==> config.mk <==
export PLATFORM = asap7
export DESIGN_NAME = conv_encode_param
export DESIGN_NICKNAME = d
export VERILOG_FILES = /design/src/rtl/conv_encode_param.sv
export SDC_FILE = /design/constraint.sdc
export NUM_CORES = 1
export LEC_CHECK = 0
export BUFFER_PORTS_ARGS = -buffer_cell BUFx2_ASAP7_75t_R
export CAP_MARGIN = 30
export CORE_ASPECT_RATIO = 0.75
export CORE_MARGIN = 0.75
export CORE_UTILIZATION = 40
export CORNER = BC
export CTS_CLUSTER_SIZE = 12
export DETAILED_ROUTE_END_ITERATION = 10
export GPL_TIMING_DRIVEN = 0
export PLACE_DENSITY = 0.71
export SLEW_MARGIN = 10
export SYNTH_ARGS = -nofsm -noshare
export SYNTH_HDL_FRONTEND = slang
export SYNTH_SLANG_ARGS = --single-unit
==> constraint.sdc <==
# times in ps, capacitances in fF
create_clock -name clk_sig -period 220 [get_ports clk_sig]
set_clock_uncertainty 5 [all_clocks]
set_input_delay 11 -clock clk_sig [delete_from_list [all_inputs] [get_ports clk_sig]]
set_output_delay 11 -clock clk_sig [all_outputs]
set_load 3 [all_outputs]
==> src/rtl/conv_encode_param.sv <==
// Rate-1/N convolutional encoder with generic K, generators and framing.
// Valid/ready on both sides, optional zero-tail flush per frame.
module conv_encode_param #(
  parameter int K = 3,
  parameter int N = 2,
  parameter logic [N*K-1:0] G = {3'b101, 3'b111},
  parameter int FRAME_LEN = 64,
  parameter bit TAIL_EN = 1'b1
) (
  input  logic         clk_sig,
  input  logic         rst_sig,
  input  logic         en_sig,
  input  logic         start_sig,
  input  logic         in_bit,
  input  logic         in_valid,
  output logic         in_ready,
  output logic [N-1:0] encode_sig,
  output logic         out_valid,
  input  logic         out_ready,
  output logic         last_sig,
  output logic         busy_sig
);

  localparam int CW = $clog2(FRAME_LEN + 1);
  localparam int TW = $clog2(K);

  localparam logic [1:0] S_IDLE = 2'd0;
  localparam logic [1:0] S_DATA = 2'd1;
  localparam logic [1:0] S_TAIL = 2'd2;

  logic [1:0]    st_q, st_d;
  logic [K-2:0]  sr_q, sr_d;
  logic [CW-1:0] cnt_q, cnt_d;
  logic [TW-1:0] tcnt_q, tcnt_d;
  logic [N-1:0]  enc_q, enc_d;
  logic          ov_q, ov_d;
  logic          last_q, last_d;

  logic [N-1:0]  cw;
  logic [K-1:0]  win;
  logic          slot_free;
  logic          cur_bit;
  logic          take;
  logic          tail_go;
  logic          produce;
  logic          last_new;

  // Window: MSB is the current bit, LSB the oldest held bit.
  always_comb begin
    slot_free = !ov_q || out_ready;
    cur_bit   = (st_q == S_DATA) && in_bit;
    win       = {cur_bit, sr_q};
    for (int n = 0; n < N; n++) begin
      cw[n] = ^(win & G[n*K +: K]);
    end
    in_ready = (st_q == S_DATA) && en_sig && slot_free;
    take     = in_ready && in_valid;
    tail_go  = (st_q == S_TAIL) && en_sig && slot_free;
    produce  = take || tail_go;
  end

  always_comb begin
    st_d     = st_q;
    sr_d     = sr_q;
    cnt_d    = cnt_q;
    tcnt_d   = tcnt_q;
    last_new = 1'b0;
    unique case (1'b1)
      (st_q == S_IDLE): begin
        if (en_sig && start_sig) begin
          sr_d   = '0;
          cnt_d  = '0;
          tcnt_d = '0;
          st_d   = S_DATA;
        end
      end
      (st_q == S_DATA): begin
        if (take) begin
          sr_d  = win[K-1:1];
          cnt_d = cnt_q + CW'(1);
          if (cnt_q == CW'(FRAME_LEN - 1)) begin
            if (TAIL_EN) begin
              tcnt_d = '0;
              st_d   = S_TAIL;
            end else begin
              last_new = 1'b1;
              st_d     = S_IDLE;
            end
          end
        end
      end
      (st_q == S_TAIL): begin
        if (tail_go) begin
          sr_d   = win[K-1:1];
          tcnt_d = tcnt_q + TW'(1);
          if (tcnt_q == TW'(K - 2)) begin
            last_new = 1'b1;
            st_d     = S_IDLE;
          end
        end
      end
      default: st_d = S_IDLE;
    endcase
  end

  // Output register: reload on produce, drop on consume-only.
  always_comb begin
    enc_d  = enc_q;
    ov_d   = ov_q;
    last_d = last_q;
    if (produce) begin
      enc_d  = cw;
      ov_d   = 1'b1;
      last_d = last_new;
    end else if (en_sig && ov_q && out_ready) begin
      ov_d   = 1'b0;
      last_d = 1'b0;
    end
  end

  always_ff @(posedge clk_sig or posedge rst_sig) begin
    if (rst_sig) begin
      st_q   <= S_IDLE;
      sr_q   <= '0;
      cnt_q  <= '0;
      tcnt_q <= '0;
      enc_q  <= '0;
      ov_q   <= 1'b0;
      last_q <= 1'b0;
    end else begin
      st_q   <= st_d;
      sr_q   <= sr_d;
      cnt_q  <= cnt_d;
      tcnt_q <= tcnt_d;
      enc_q  <= enc_d;
      ov_q   <= ov_d;
      last_q <= last_d;
    end
  end

  assign encode_sig = enc_q;
  assign out_valid  = ov_q;
  assign last_sig   = last_q;
  assign busy_sig   = (st_q != S_IDLE);

endmodule

== After elaboration in Yosys (flattened, before gate mapping) ==
Index checks and enable logic that the tools add are counted.

* Register bits: 17
* Bits of input ports: 7
* Output and inout port bits: 6

* Add/subtract/negate cells: 2
* Equality and inequality tests: 9
* Multiplexer cells: 23
* Reductions and logical operators: 23

{| class="wikitable"
|+ Operators with widths
! kind !! number
|-
| 2-to-1 mux 2 bit || 11
|-
| case mux 2 bit (3 select lines) || 3
|-
| 2-to-1 mux 7 bit || 2
|-
| case mux 7 bit (2 select lines) || 1
|-
| AND reduction 5 bit || 2
|-
| logical AND 1 bit || 9
|-
| adder 7 x 1 -> 7 bit (second input constant) || 1
|-
| equality test 7 x 6 -> 1 bit (second input constant) || 1
|-
| 2-to-1 mux 1 bit || 6
|-
| != test 2 x 1 -> 1 bit (second input constant) || 3
|-
| nonzero test 2 bit || 3
|-
| XOR reduction 3 bit || 2
|-
| equality test 2 x 1 -> 1 bit (second input constant) || 2
|-
| != test 2 bit (second input constant) || 2
|-
| AND reduction 4 bit || 1
|-
| AND reduction 3 bit || 1
|-
| nonzero test 3 bit || 1
|-
| adder 2 x 1 -> 2 bit (second input constant) || 1
|-
| equality test 2 bit (second input constant) || 1
|-
| logical NOT 2 bit || 1
|-
| logical OR 1 bit || 2
|-
| logical NOT 1 bit || 1
|}

== Longest topological paths before layout ==
Gate-level depths: netlist of the first run.

* Depth after elaboration: 6
* Depth in mapped cells: 6
* Depth with buffers taken out: 4

== Worst setup path after synthesis of the first run ==
No wires, ideal clock.

* Kind: register to register
* Start point: register ov_q, in the netlist out_valid
* End point: register cnt_q[5]
* Arrival time: 149.1 ps
* Data required time: 200.3 ps
* Setup slack: 51.2 ps
* Cell stages (with the launch flop): 6
* Buffers on the path: 1
* Clock period less this slack: 168.8 ps
* Cells stage by stage: DFFASRHQNx1 OA21x2 AND4x1 BUFx3 AND4x1 AO21x1

* Longest elaborated chain between the ends: 6

{| class="wikitable"
|+ Ends and longest elaborated chain
! element !! line !! text
|-
| start, declared || 36 || <nowiki>logic ov_q, ov_d;</nowiki>
|-
| start signal, assigned || 136 || <nowiki>ov_q <= ov_d;</nowiki>
|-
| logical NOT 1 bit || 50 || <nowiki>slot_free = !ov_q || out_ready;</nowiki>
|-
| logical OR 1 bit || 50 ||
|-
| logical AND 1 bit || 56 || <nowiki>in_ready = (st_q == S_DATA) && en_sig && slot_free;</nowiki>
|-
| logical AND 1 bit || 57 || <nowiki>take = in_ready && in_valid;</nowiki>
|-
| != test 2 bit (no source line) || n/a ||
|-
| AND reduction 3 bit (no source line) || n/a ||
|-
| end signal, assigned || 133 || <nowiki>cnt_q <= cnt_d;</nowiki>
|-
| end, declared || 33 || <nowiki>logic [CW-1:0] cnt_q, cnt_d;</nowiki>
|}

No other way between the ends.
A chain may end at the register's enable or synchronous reset.

== Worst setup path in the final report of the first run ==
Ends and elaborated chain as after synthesis.

==> results of run 1 <==
[kinds of logic after synthesis]
kind of cell           Yosys count
other                            1
AO/OA/AOI/OAI                   38
buffers and inverters           24
flip-flops                      17
AND/OR/NAND/NOR                 30
[stage by stage]
stage | instances | util | hold slack [ps]
after floorplan | 126 | - | 14.49
after global placement | 176 | 0.4883 | 32.60
after detailed placement | 176 | 0.4883 | 33.25
after CTS | 183 | 0.5024 | 0.9541
after global routing | 183 | 0.5024 | 0.5393
final | 183 | 0.5024 | 1.076
[final timing paths]
path,from,endpoint,slack (ps),cells past startpoint
min in group asynchronous,rst_sig,tcnt_q[1]$_DFFE_PP0P_,7,3
worst min register to register,out_valid$_DFFE_PP0P_,out_valid$_DFFE_PP0P_,41,1
worst min-delay path,in_bit,sr_q[1]$_DFFE_PP0P_,1,3
max in group asynchronous,rst_sig,encode_sig[0]$_DFFE_PP0P_,184,3
worst max-delay path,out_valid$_DFFE_PP0P_,cnt_q[5]$_DFFE_PP0P_,38,5
worst max register to register,out_valid$_DFFE_PP0P_,cnt_q[5]$_DFFE_PP0P_,38,5
[tightest hold or removal path: cells and delay by family]
kind | cells | cell delay, ps
AOI/OAI and AO/OA | 1 | 16
and+or+nand+nor | 1 | 13
buffers and inverters | 1 | 13
[where the power goes]
group	total [mW]	switching (mW)	internal (mW)	leakage [nW]
logic	0.138	0.0679	0.0706	6.40
registers	0.190	0.0400	0.150	1.96
clock network	0.0615	0.0371	0.0243	0.174
[repair_timing]
item	CTS	global route
setup endpoints to repair	0	0
hold buffers	3	0
hold endpoints to repair	18	0
[layer usage]
metal  vias to the layer above  GRT usage  part of all wire
M7                           -          0                 0
M1                         446          -                 -
M2                         652     0.1539              0.40
M4                          12    0.02399             0.074
M3                          47     0.1369              0.49
M5                           0    0.01613             0.028
M6                           0          0                 0
[registers in the layout, summed over array words and instances, names as in the netlist]
name        flops
cnt_q           7
encode_sig      2
last_sig        1
out_valid       1
sr_q            2
st_q            2
tcnt_q          2
[final cells by class]
cell class                      count  area [um^2]
Multi-Input combinational cell     68        7.159
Fill cell                         191        17.92
Tap cell                           38        1.108
Buffer                              4       0.3499
Timing Repair Buffer               15        1.094
Clock buffer                        4       0.2916
Sequential cell                    17        6.444
Inverter                           20       0.9040
Tie cell                           17       0.7436
[placed cells by master (no fill, tap or decap), types with 5 or more instances in the layout]
cell type	synthesis	final
BUFx2	0	19
OA21x2	6	6
TIEHIx1	1	17
DFFASRHQNx1	17	17
OR4x1	5	5
AND3x1	7	7
INVx1	19	19
AO21x1	9	9
OAI21x1	6	6
AND2x2	5	5
==> qor.csv, run 1 <==
stage,metric,value,unit
outcome,status,"finished, final reports clean",
cells_and_area,n_diodes,0,
setup_path,Crit Path Max Fanout,10,
cells_and_area,final instance area,18.09,um^2
detailed_routing,average wire per standard cell,1.552,um
cells_and_area,Syn-to-layout area delta,21.43,%
detailed_routing,initial DRC count,34,
synthesis,commonest cells in the netlist,"19 x INVx1, 17 x DFFASRHQNx1, 9 x AO21x1",
global_route,All-Layer GR Usage,0.06780,
sta,Setup Viol. Count Final,0,
hold_path,hold crit path type,in2reg,
clocking,Max clock buf depth,2,
synthesis,xor and xnor area share after synthesis,0,
detailed_routing,Detail Route M3 WL,140,um
sta,"Slew Viols, Final",0,
clocking,worst skew pair latency,33,ps
detailed_routing,routed via count,1157,
detailed_routing,DR vias/cell,6.322,
global_route,gr ovfl total,0,
clocking,CTS tree,built,
detailed_routing,wl on M2,114,um
synthesis,simple logic cell fraction of the synthesized area,0.1879,
setup_path,CP max stage delay,55,ps
clocking,H-Tree Depth,1,
synthesis,Avg Inst Size Synth,0.1355,um^2
sta,max_slew headroom,0.6608,
global_route,pin count of the biggest net entering global routing,18,
clocking,clock sink count,17,
synthesis,adder-cell share of the synthesized area,0,
detailed_routing,routed wl M4,21,um
detailed_routing,1st-pass router iterations,3,
pwr,power per cell area,21540,nW/um^2
synthesis,synthesized cell area,14.90,um^2
sta,Peak Freq,5508,MHz
setup_path,Worst EP required,236,ps
sta,minimum clock period,181.5,ps
synthesis,Area contributors post-synth,"DFFASRHQNx1 43%, INVx1 5.6%, AO21x1 5.3%, OAI21x1 4.7%, AND3x1 4.1%",
synthesis,post-synthesis compound-gate area fraction,0.2926,
setup_path,Crit path max-delay family,flip-flops,
global_route,first-pass GRT wire length,478,um
detailed_routing,antenna violation net count after detailed routing,0,
clocking,# Post-CTS Setup Buffers,0,
sta,RSZ-0062 raised after global routing,no,
sta,Final period util,0.8252,
setup_path,CP bufs+invs,1,
synthesis,"flops & latches, synth",17,
clocking,CTS Buf Count,3,
setup_path,critical path arrival,197,ps
floorplanning,Initial Util,0.4138,
detailed_routing,DRC,0,
cells_and_area,fraction of layout cells with a size suffix above 1,0.2897,
synthesis,top-count cell post-synth,INVx1,
clocking,Root Buffer,BUFx2,
place,port bufs,12,
setup_path,Worst setup SP type,flop,
floorplanning,# rows,19,
place,DP Worst Slack,41.91,ps
job,Max Cap Violations,0,
place,placed instance area,17.58,um^2
pwr,peak supply drop,4821,uV
synthesis,cell taking the most area after synthesis,DFFASRHQNx1,
synthesis,Yosys cell types,25,
floorplanning,Die Y,6.785,um
detailed_routing,drt total wl,284,um
synthesis,Cells after Synth,110,
floorplanning,total die area,57.99,um^2
synthesis,Synth top area share,0.4325,
synthesis,sequential share of the synthesized area,0.4325,
synthesis,largest family of logic cells by synthesized area,compound AO/OA/AOI/OAI gates,
setup_path,CP most frequent cell,AND4x1,
place,DP Wirelength,216.1,um
sta,final hold vios,0,
setup_path,"Slowest-stage cell, CP",DFFASRHQNx1,
floorplanning,Core Region,36.01,um^2
floorplanning,IO Pins,13,
sta,Worst-Margin Slew,108.5,ps
synthesis,Post-synth top flop,DFFASRHQNx1,
pwr,leakage power,8.537,nW
cells_and_area,nets@finish,153,
sta,setup TNS,0,ps
floorplanning,Die Wd,8.547,um
sta,PnR worst setup slack,38.45,ps
synthesis,"Async S/R FF share, synth",1.000,
clocking,Post-CTS Resized,0,
place,Final Wtd Congestion,0.5141,
clocking,clk slew on worst S/H paths,22,ps
global_route,vias in the first global route,1118,
pwr,overall power,0.3897,mW
setup_path,crit path kind,reg2reg,
synthesis,Yosys warning count,1,
setup_path,CP endpoint kind,flop,
setup_path,worst-path cell chain,OA21x2 -> AND4x1 -> BUFx3 -> AND4x1 -> AO21x1,
Note: power is estimated with default switching activity, not from simulation.
==> run 2, diff against run 1 <==
--- a/config.mk
+++ b/config.mk
@@ -5,6 +5,7 @@
 export SDC_FILE = /design/constraint.sdc
 export NUM_CORES = 1
 export LEC_CHECK = 0
+export ABC_AREA = 1
 export BUFFER_PORTS_ARGS = -buffer_cell BUFx2_ASAP7_75t_R
 export CAP_MARGIN = 30
 export CORE_ASPECT_RATIO = 0.75
@@ -14,7 +15,7 @@
 export CTS_CLUSTER_SIZE = 12
 export DETAILED_ROUTE_END_ITERATION = 10
 export GPL_TIMING_DRIVEN = 0
-export PLACE_DENSITY = 0.71
+export PLACE_DENSITY = 0.7
 export SLEW_MARGIN = 10
 export SYNTH_ARGS = -nofsm -noshare
 export SYNTH_HDL_FRONTEND = slang
==> constraint.sdc (replaced) <==
# times in ps, capacitances in fF
create_clock -name clk_sig -period 175 [get_ports clk_sig]
set_clock_uncertainty 5 [all_clocks]
set_input_delay 8.75 -clock clk_sig [delete_from_list [all_inputs] [get_ports clk_sig]]
set_output_delay 8.75 -clock clk_sig [all_outputs]
set_load 3 [all_outputs]
==> run 2 against run 1 <==
Net effect: the run now ends with negative setup slack unresolved; clock power increased by 27%; register-to-register slack got worse by 41 ps; sequential share of layout area decreased by 7.8 points; synthesized cell count increased by 18%; combinational power increased to 4.8 times the previous value; die area grew 15%; critical path depth increased by 3; wire length increased by 11%; hold slack better by 1.0 ps; via count rose by 8.0%; global-route usage is 0.51 points lower; power increased to 2.6 times the previous value; critical path type unchanged; largest cell class unchanged; largest power group is now combinational logic.
==> qor.csv, run 2 <==
stage,metric,value,unit,change
pwr,sequential fraction of design power,0.271,,was 0.487
synthesis,commonest cells in the netlist,"21 x INVx1, 18 x NOR2x1, 17 x DFFASRHQNx1",,"was 19 x INVx1, 17 x DFFASRHQNx1, 9 x AO21x1"
place,DP Worst Slack,-17.57,ps,was 41.91 ps
pwr,leakage power,12.59,nW,was 8.537 nW
synthesis,Cells after Synth,130,,was 110
setup_path,CP endpoint kind,flop,,unchanged
sta,"Slew Viols, Final",0,,unchanged
outcome,failing checks,negative setup slack,,
job,Max Cap Violations,0,,unchanged
setup_path,Setup crit start,st_q[1]$_DFFE_PP0P_,,was out_valid$_DFFE_PP0P_
cells_and_area,most frequent cells in the layout,"20 x INVx1, 20 x BUFx2, 17 x DFFASRHQNx1, 17 x TIEHIx1, 15 x NOR2x1",,"was 19 x INVx1, 19 x BUFx2, 17 x DFFASRHQNx1, 17 x TIEHIx1, 9 x AO21x1"
clocking,clk slew on worst S/H paths,23,ps,was 22 ps
synthesis,Synth top area share,0.3629,,was 0.4325
detailed_routing,drt total wl,314,um,was 284 um
setup_path,r2r worst-path depth,8,,was 5
detailed_routing,DR vias/cell,5.576,,was 6.322
place,DP Wirelength,231.5,um,was 216.1 um
synthesis,Avg Inst Size Synth,0.1366,um^2,was 0.1355 um^2
clocking,CTS Buf Count,3,,unchanged
global_route,GR Layer Usage M2,0.1343,,was 0.1539
synthesis,Area contributors post-synth,"DFFASRHQNx1 36%, AOI21x1 9.2%, NOR2x1 8.9%, OAI21x1 7.9%, NOR3x1 6.3%",,"was DFFASRHQNx1 43%, INVx1 5.6%, AO21x1 5.3%, OAI21x1 4.7%, AND3x1 4.1%"
pwr,power share of the clock group,0.077,,was 0.158
sta,Worst-Margin Slew,105.8,ps,was 108.5 ps
global_route,pin count of the biggest net entering global routing,18,,unchanged
sta,Setup Viol. Count Final,9,,was 0
detailed_routing,1st-pass router iterations,2,,was 3
clocking,Root Buffer,BUFx2,,unchanged
clocking,Max clock buf depth,2,,unchanged
cells_and_area,n_diodes,0,,unchanged
setup_path,Worst setup SP type,flop,,unchanged
setup_path,critical path arrival,193,ps,was 197 ps
sta,setup TNS,-15.30,ps,was 0 ps
setup_path,end point of the critical path,tcnt_q[1]$_DFFE_PP0P_,,was cnt_q[5]$_DFFE_PP0P_
sta,Peak Freq,5626,MHz,was 5508 MHz
detailed_routing,routed via count,1249,,was 1157
sta,max_slew headroom,0.6693,,was 0.6608
detailed_routing,initial DRC count,20,,was 34
sta,PnR worst setup slack,-2.742,ps,was 38.45 ps
pwr,Switching Share,0.4732,,was 0.3721
cells_and_area,fraction of layout cells with a size suffix above 1,0.3516,,was 0.2897
cells_and_area,nets@finish,190,,was 153
clocking,H-Tree Depth,1,,unchanged
clocking,CTS tree,built,,unchanged
synthesis,sequential share of the synthesized area,0.3629,,was 0.4325
setup_path,Crit Path Max Fanout,6,,was 10
synthesis,cell taking the most area after synthesis,DFFASRHQNx1,,unchanged
pwr,peak supply drop,10330,uV,was 4821 uV
cells_and_area,Syn-to-layout area delta,30.38,%,was 21.43%
global_route,GRT Max-Usage Layer,M3,,was M2
detailed_routing,average wire per standard cell,1.402,um,was 1.552 um
cells_and_area,Final Util,0.5325,,was 0.5024
global_route,gr ovfl total,0,,unchanged
synthesis,Yosys warning count,1,,unchanged
clocking,clock sink count,17,,unchanged
synthesis,"Async S/R FF share, synth",1.000,,unchanged
global_route,GR Util M4,0.01084,,was 0.02399
hold_path,hold crit path type,in2reg,,unchanged
place,port bufs,12,,unchanged
sta,final hold vios,0,,unchanged
floorplanning,Die Y,7.270,um,was 6.785 um
cells_and_area,max reg flops,7,,unchanged
pwr,Comb power frac,0.652,,was 0.355
synthesis,Post-synth top flop,DFFASRHQNx1,,unchanged
outcome,status,"complete, but fails checks",,"was finished, final reports clean"
floorplanning,IO Pins,13,,unchanged
place,Final Wtd Congestion,0.5840,,was 0.5141
setup_path,worst r2r dst,tcnt_q[1]$_DFFE_PP0P_,,was cnt_q[5]$_DFFE_PP0P_
floorplanning,# rows,21,,was 19
detailed_routing,DRC,0,,unchanged
pwr,Switch Pwr,0.4815,mW,was 0.1450 mW
pwr,internal power,0.5361,mW,was 0.2447 mW
setup_path,flop2flop setup slack,-3,ps,was 38 ps
synthesis,top-count cell post-synth,INVx1,,unchanged
pwr,power per cell area,43950,nW/um^2,was 21540 nW/um^2
setup_path,Worst EP required,190,ps,was 236 ps
global_route,first-pass GRT wire length,533,um,was 478 um
sta,final hold slack,2.073,ps,was 1.076 ps
cells_and_area,filler instances,223,,was 191
global_route,All-Layer GR Usage,0.06273,,was 0.06780
clocking,worst skew pair latency,33,ps,about the same
synthesis,"flops & latches, synth",17,,unchanged
floorplanning,Core Region,43.48,um^2,was 36.01 um^2
floorplanning,Initial Util,0.4084,,was 0.4138
global_route,vias in the first global route,1234,,was 1118
sta,Final period util,1.016,,was 0.8252
sta,minimum clock period,177.7,ps,was 181.5 ps
setup_path,r2r startpoint,st_q[1]$_DFFE_PP0P_,,was out_valid$_DFFE_PP0P_
floorplanning,Die Wd,9.193,um,was 8.547 um
global_route,global routing usage on M3,0.1347,,was 0.1369
setup_path,crit path kind,reg2reg,,unchanged
cells_and_area,Top reg by flops,cnt_q,,unchanged
floorplanning,total die area,66.83,um^2,was 57.99 um^2
detailed_routing,antenna violation net count after detailed routing,0,,unchanged
synthesis,Yosys cell types,24,,was 25
sta,RSZ-0062 raised after global routing,yes,,was no
synthesis,synthesized cell area,17.76,um^2,was 14.90 um^2
==> run 2: changes by cell type after synthesis, sizes merged, moves of 5 or more <==
cell and change:
AOI21 +11, NOR3 +8, NOR2 +20, OAI21 +6, OR4 -5, AND3 -6
NAND2 +10, INV +5
==> run 2: layer usage <==
metal | wire [um] | vias up | share of wire
M1 | - | 492 | -
M2 | 129 | 696 | 0.41
M3 | 157 | 47 | 0.50
M4 | 15 | 12 | 0.048
M5 | 11 | 2 | 0.035
M6 | 0 | 0 | 0
M7 | 0 | - | 0
==> run 2: worst min path at each step <==
| stage | from | cells after the start | slack, ps | endpoint |
|---|---|---|---|---|
| after floorplan | in_valid | 2 | 12 | st_q[0]$_DFFE_PP0P_ |
| after global placement | in_valid | 3 | 28 | st_q[0]$_DFFE_PP0P_ |
| after detailed placement | in_valid | 3 | 29 | st_q[0]$_DFFE_PP0P_ |
| after CTS | in_valid | 4 | 2 | st_q[0]$_DFFE_PP0P_ |
| after global routing | in_valid | 4 | 2 | st_q[0]$_DFFE_PP0P_ |
| final | in_valid | 4 | 2 | st_q[0]$_DFFE_PP0P_ |
==> run 2: timing repair <==
action | 4_1_cts | 5_1_grt
endpoints found under the hold margin | 21 | 0
setup endpoints to repair | 16 | 16
setup buffers | 9 | 6
resized for setup | 9 | 2
hold buffers | 4 | 0
cloned | 1 | 0
pin swaps | 9 | 9
==> run 2: layout make-up <==
cell class / instances / area, um^2 / share of cell area
inverters: 25 / 1.356 / 0.05856
tie cells: 17 / 0.7436 / 0.03212
well taps: 42 / 1.225 / 0.05290
plain buffers: 3 / 0.5249 / 0.02267
flip-flops and latches: 17 / 6.444 / 0.2783
clock buffers: 4 / 0.2916 / 0.01259
multi-input cells: 84 / 9.856 / 0.4257
repair buffers: 32 / 2.712 / 0.1171
==> run 2: metrics by stage <==
step                std cells  instance area (um^2)  power (mW)
floorplan                 146                 18.49      0.7931
global placement          200                 20.59      0.8497
detailed placement        200                 20.59      0.8592
CTS                       218                 22.51       1.003
global route              224                 23.15       1.062
finish                    224                 23.15       1.018
==> run 2: power groups by stage <==
stage	sequential, mW	clock (mW)	combinational, mW
after CTS	0.276	0.0809	0.646
final	0.276	0.0784	0.663
after global placement	0.281	0	0.569
after detailed placement	0.283	0	0.576
after global routing	0.280	0.0857	0.697
after floorplan	0.277	0	0.516
==> run 2: logic make-up after synthesis <==
kind of cell           count (synthesis)  synth area share
AO/OA/AOI/OAI                         35            0.2209
XOR/XNOR                               2           0.01806
buffers and inverters                 28            0.1067
flip-flops                            17            0.3629
other                                  1          0.002463
AND/OR/NAND/NOR                       47            0.2890
==> run 2: worst max-delay path, cell delays in order, from the launching register on <==
cell and delay [ps]:
DFFASRHQNx1 46, BUFx12 22, INVx8 6, NOR2x2 11
BUFx6f 14, OAI21x1 9, NAND2x1 19, NOR3x1 17
OAI21x1 11
==> run 3, diff against run 2 <==
--- a/constraint.sdc
+++ b/constraint.sdc
@@ -3,4 +3,4 @@
 set_clock_uncertainty 5 [all_clocks]
 set_input_delay 8.75 -clock clk_sig [delete_from_list [all_inputs] [get_ports clk_sig]]
 set_output_delay 8.75 -clock clk_sig [all_outputs]
-set_load 3 [all_outputs]
+set_load 5 [all_outputs]
==> run 3 against run 2 <==
Net effect: wire length is 0.32% lower; clock power is 0.6% lower; sequential power hardly changed; sequential share of layout area is 0.27 points higher; hold slack worse by 0.63 ps; cell count is 0.45% lower; sequential cell count stayed put; setup slack better by 2.5 ps; the flow still finishes with violations (negative setup slack).
==> qor.csv, run 3 (synthesized netlist as in run 2, its figures left out) <==
stage,metric,value,unit,change
setup_path,r2r worst-path depth,8,,unchanged
outcome,status,"complete, but fails checks",,unchanged
cells_and_area,Top reg by flops,cnt_q,,unchanged
global_route,All-Layer GR Usage,0.05983,,was 0.06273
outcome,failing checks,negative setup slack,,unchanged
cells_and_area,max reg flops,7,,unchanged
sta,Final period util,1.001,,was 1.016
detailed_routing,average wire per standard cell,1.404,um,was 1.402 um
setup_path,CP endpoint kind,flop,,unchanged
clocking,CTS Buf Count,3,,unchanged
sta,Peak Freq,5708,MHz,was 5626 MHz
detailed_routing,DR vias/cell,5.659,,was 5.576
job,Max Cap Violations,0,,unchanged
detailed_routing,drt total wl,313,um,was 314 um
global_route,gr ovfl total,0,,unchanged
sta,PnR worst setup slack,-0.2034,ps,was -2.742 ps
setup_path,Crit Path Max Fanout,5,,was 6
cells_and_area,nets@finish,189,,was 190
clocking,H-Tree Depth,1,,unchanged
detailed_routing,wl on M2,118,um,was 129 um
setup_path,worst-path cell chain,BUFx6f -> INVx4 -> NAND2x2 -> NOR3x2 -> OAI21x1 -> BUFx6f -> NOR2x2 -> AOI21x1,,was BUFx12 -> INVx8 -> NOR2x2 -> BUFx6f -> OAI21x1 -> NAND2x1 -> NOR3x1 -> OAI21x1
cells_and_area,most frequent cells in the layout,"20 x INVx1, 19 x BUFx2, 17 x DFFASRHQNx1, 17 x TIEHIx1, 15 x BUFx3",,"was 20 x INVx1, 20 x BUFx2, 17 x DFFASRHQNx1, 17 x TIEHIx1, 15 x NOR2x1"
sta,max_slew headroom,0.6686,,was 0.6693
sta,"Slew Viols, Final",0,,unchanged
clocking,clk slew on worst S/H paths,23,ps,about the same
floorplanning,IO Pins,13,,unchanged
pwr,overall power,1.037,mW,was 1.018 mW
hold_path,Worst Hold Depth,4,,unchanged
cells_and_area,n_diodes,0,,unchanged
sta,Setup Viol. Count Final,2,,was 9
sta,setup TNS,-0.2211,ps,was -15.30 ps
cells_and_area,Syn-to-layout area delta,29.15,%,was 30.38%
global_route,vias in the first global route,1266,,was 1234
setup_path,Worst setup SP type,flop,,unchanged
floorplanning,total die area,66.83,um^2,unchanged
pwr,leakage power,12.34,nW,was 12.59 nW
floorplanning,Initial Util,0.4084,,unchanged
setup_path,CP bufs+invs,3,,unchanged
clocking,Max clock buf depth,2,,unchanged
pwr,power per cell area,45220,nW/um^2,was 43950 nW/um^2
detailed_routing,routed via count,1262,,was 1249
detailed_routing,initial DRC count,7,,was 20
setup_path,crit path kind,reg2reg,,unchanged
setup_path,flop2flop setup slack,-0.2,ps,was -3 ps
clocking,worst skew pair latency,34,ps,was 33 ps
detailed_routing,antenna violation net count after detailed routing,0,,unchanged
place,DP Worst Slack,-15.47,ps,was -17.57 ps
sta,Worst-Margin Slew,106.0,ps,was 105.8 ps
floorplanning,Core Region,43.48,um^2,unchanged
sta,minimum clock period,175.2,ps,was 177.7 ps
detailed_routing,Detail Route M3 WL,167,um,was 157 um
sta,RSZ-0062 raised after global routing,yes,,unchanged
floorplanning,# rows,21,,unchanged
hold_path,hold crit path type,in2reg,,unchanged
sta,final hold slack,1.442,ps,was 2.073 ps
clocking,clock sink count,17,,unchanged
setup_path,Worst EP required,193,ps,was 190 ps
clocking,CTS tree,built,,unchanged
sta,final hold vios,0,,unchanged
floorplanning,Die Wd,9.193,um,unchanged
setup_path,Levels on crit path,8,,unchanged
cells_and_area,filler instances,218,,was 223
setup_path,CP max stage delay,46,ps,about the same
pwr,peak supply drop,11250,uV,was 10330 uV
detailed_routing,DRC,0,,unchanged
place,DP Wirelength,224.9,um,was 231.5 um
floorplanning,Die Y,7.270,um,unchanged
setup_path,Crit path max-delay family,flip-flops,,was simple AND/OR/NAND/NOR gates
setup_path,"Slowest-stage cell, CP",DFFASRHQNx1,,unchanged
place,Final Wtd Congestion,0.5856,,was 0.5840
cells_and_area,"most common cell after layout, fill and taps aside",INVx1,,
global_route,first-pass GRT wire length,518,um,was 533 um
setup_path,critical path arrival,193,ps,about the same
setup_path,CP most frequent cell,BUFx6f,,was OAI21x1
clocking,Root Buffer,BUFx2,,unchanged
place,port bufs,12,,unchanged
global_route,pin count of the biggest net entering global routing,18,,unchanged
detailed_routing,1st-pass router iterations,3,,was 2
cells_and_area,fraction of layout cells with a size suffix above 1,0.3481,,was 0.3516
detailed_routing,routed wl M4,17,um,was 15 um
==> run 3: changes by cell type in the layout (fill, tap and decap cells not counted), sizes merged <==
cell / delta
BUF: -1
==> run 3: power breakdown <==
group	switching (mW)	total, mW	internal, mW
Combinational	0.401	0.684	0.283
Clock	0.0473	0.0779	0.0306
Sequential	0.0486	0.275	0.226
Total	0.497	1.04	0.540
==> run 3: through the flow <==
step | area, um^2 | std cells | util
floorplan | 18.55 | 146 | -
global placement | 20.65 | 200 | 0.4748
detailed placement | 20.65 | 200 | 0.4748
CTS | 22.32 | 217 | 0.5134
global route | 22.93 | 223 | 0.5275
finish | 22.93 | 223 | 0.5275
==> run 3: cell type report <==
type	count	area, um^2	area share
buffer	3	0.5249	0.02289
sequential	17	6.444	0.2810
clock buffer	4	0.2916	0.01271
multi-input combinational	84	9.783	0.4266
inverter	25	1.371	0.05976
tie	17	0.7436	0.03242
timing repair buffer	31	2.552	0.1113
tap	42	1.225	0.05340
==> run 3: path summary, 6_finish.rpt <==
path,startpoint,endpoint
setup / recovery,st_q[0]$_DFFE_PP0P_,cnt_q[0]$_DFFE_PP0P_
hold / removal,in_valid,st_q[0]$_DFFE_PP0P_
setup reg to reg,st_q[0]$_DFFE_PP0P_,cnt_q[0]$_DFFE_PP0P_
hold reg to reg,tcnt_q[1]$_DFFE_PP0P_,tcnt_q[1]$_DFFE_PP0P_
max in group asynchronous,rst_sig,st_q[1]$_DFFE_PP0P_
min in group asynchronous,rst_sig,cnt_q[3]$_DFFE_PP0P_
==> run 3: tightest hold or removal path: stages <==
cell and delay (ps):
BUFx2 10, BUFx2 14, AO21x1 15, OAI21x1 6
==> run 3: timing repair <==
action,in CTS,in global routing
pin swaps,6,7
hold buffers,4,0
gates resized for setup,8,3
gates cloned,1,0
setup buffers,8,6
endpoints found under the setup margin,15,15
endpoints found under the hold margin,21,0
==> run 3: layer usage <==
layer / vias to the layer above / share of wire / GRT usage
M7: - / 0 / 0
M6: 0 / 0 / 0
M5: 0 / 0.032 / 0.02512
M4: 13 / 0.054 / 0.008429
M3: 62 / 0.53 / 0.1317
M2: 696 / 0.38 / 0.1268
M1: 491 / - / -
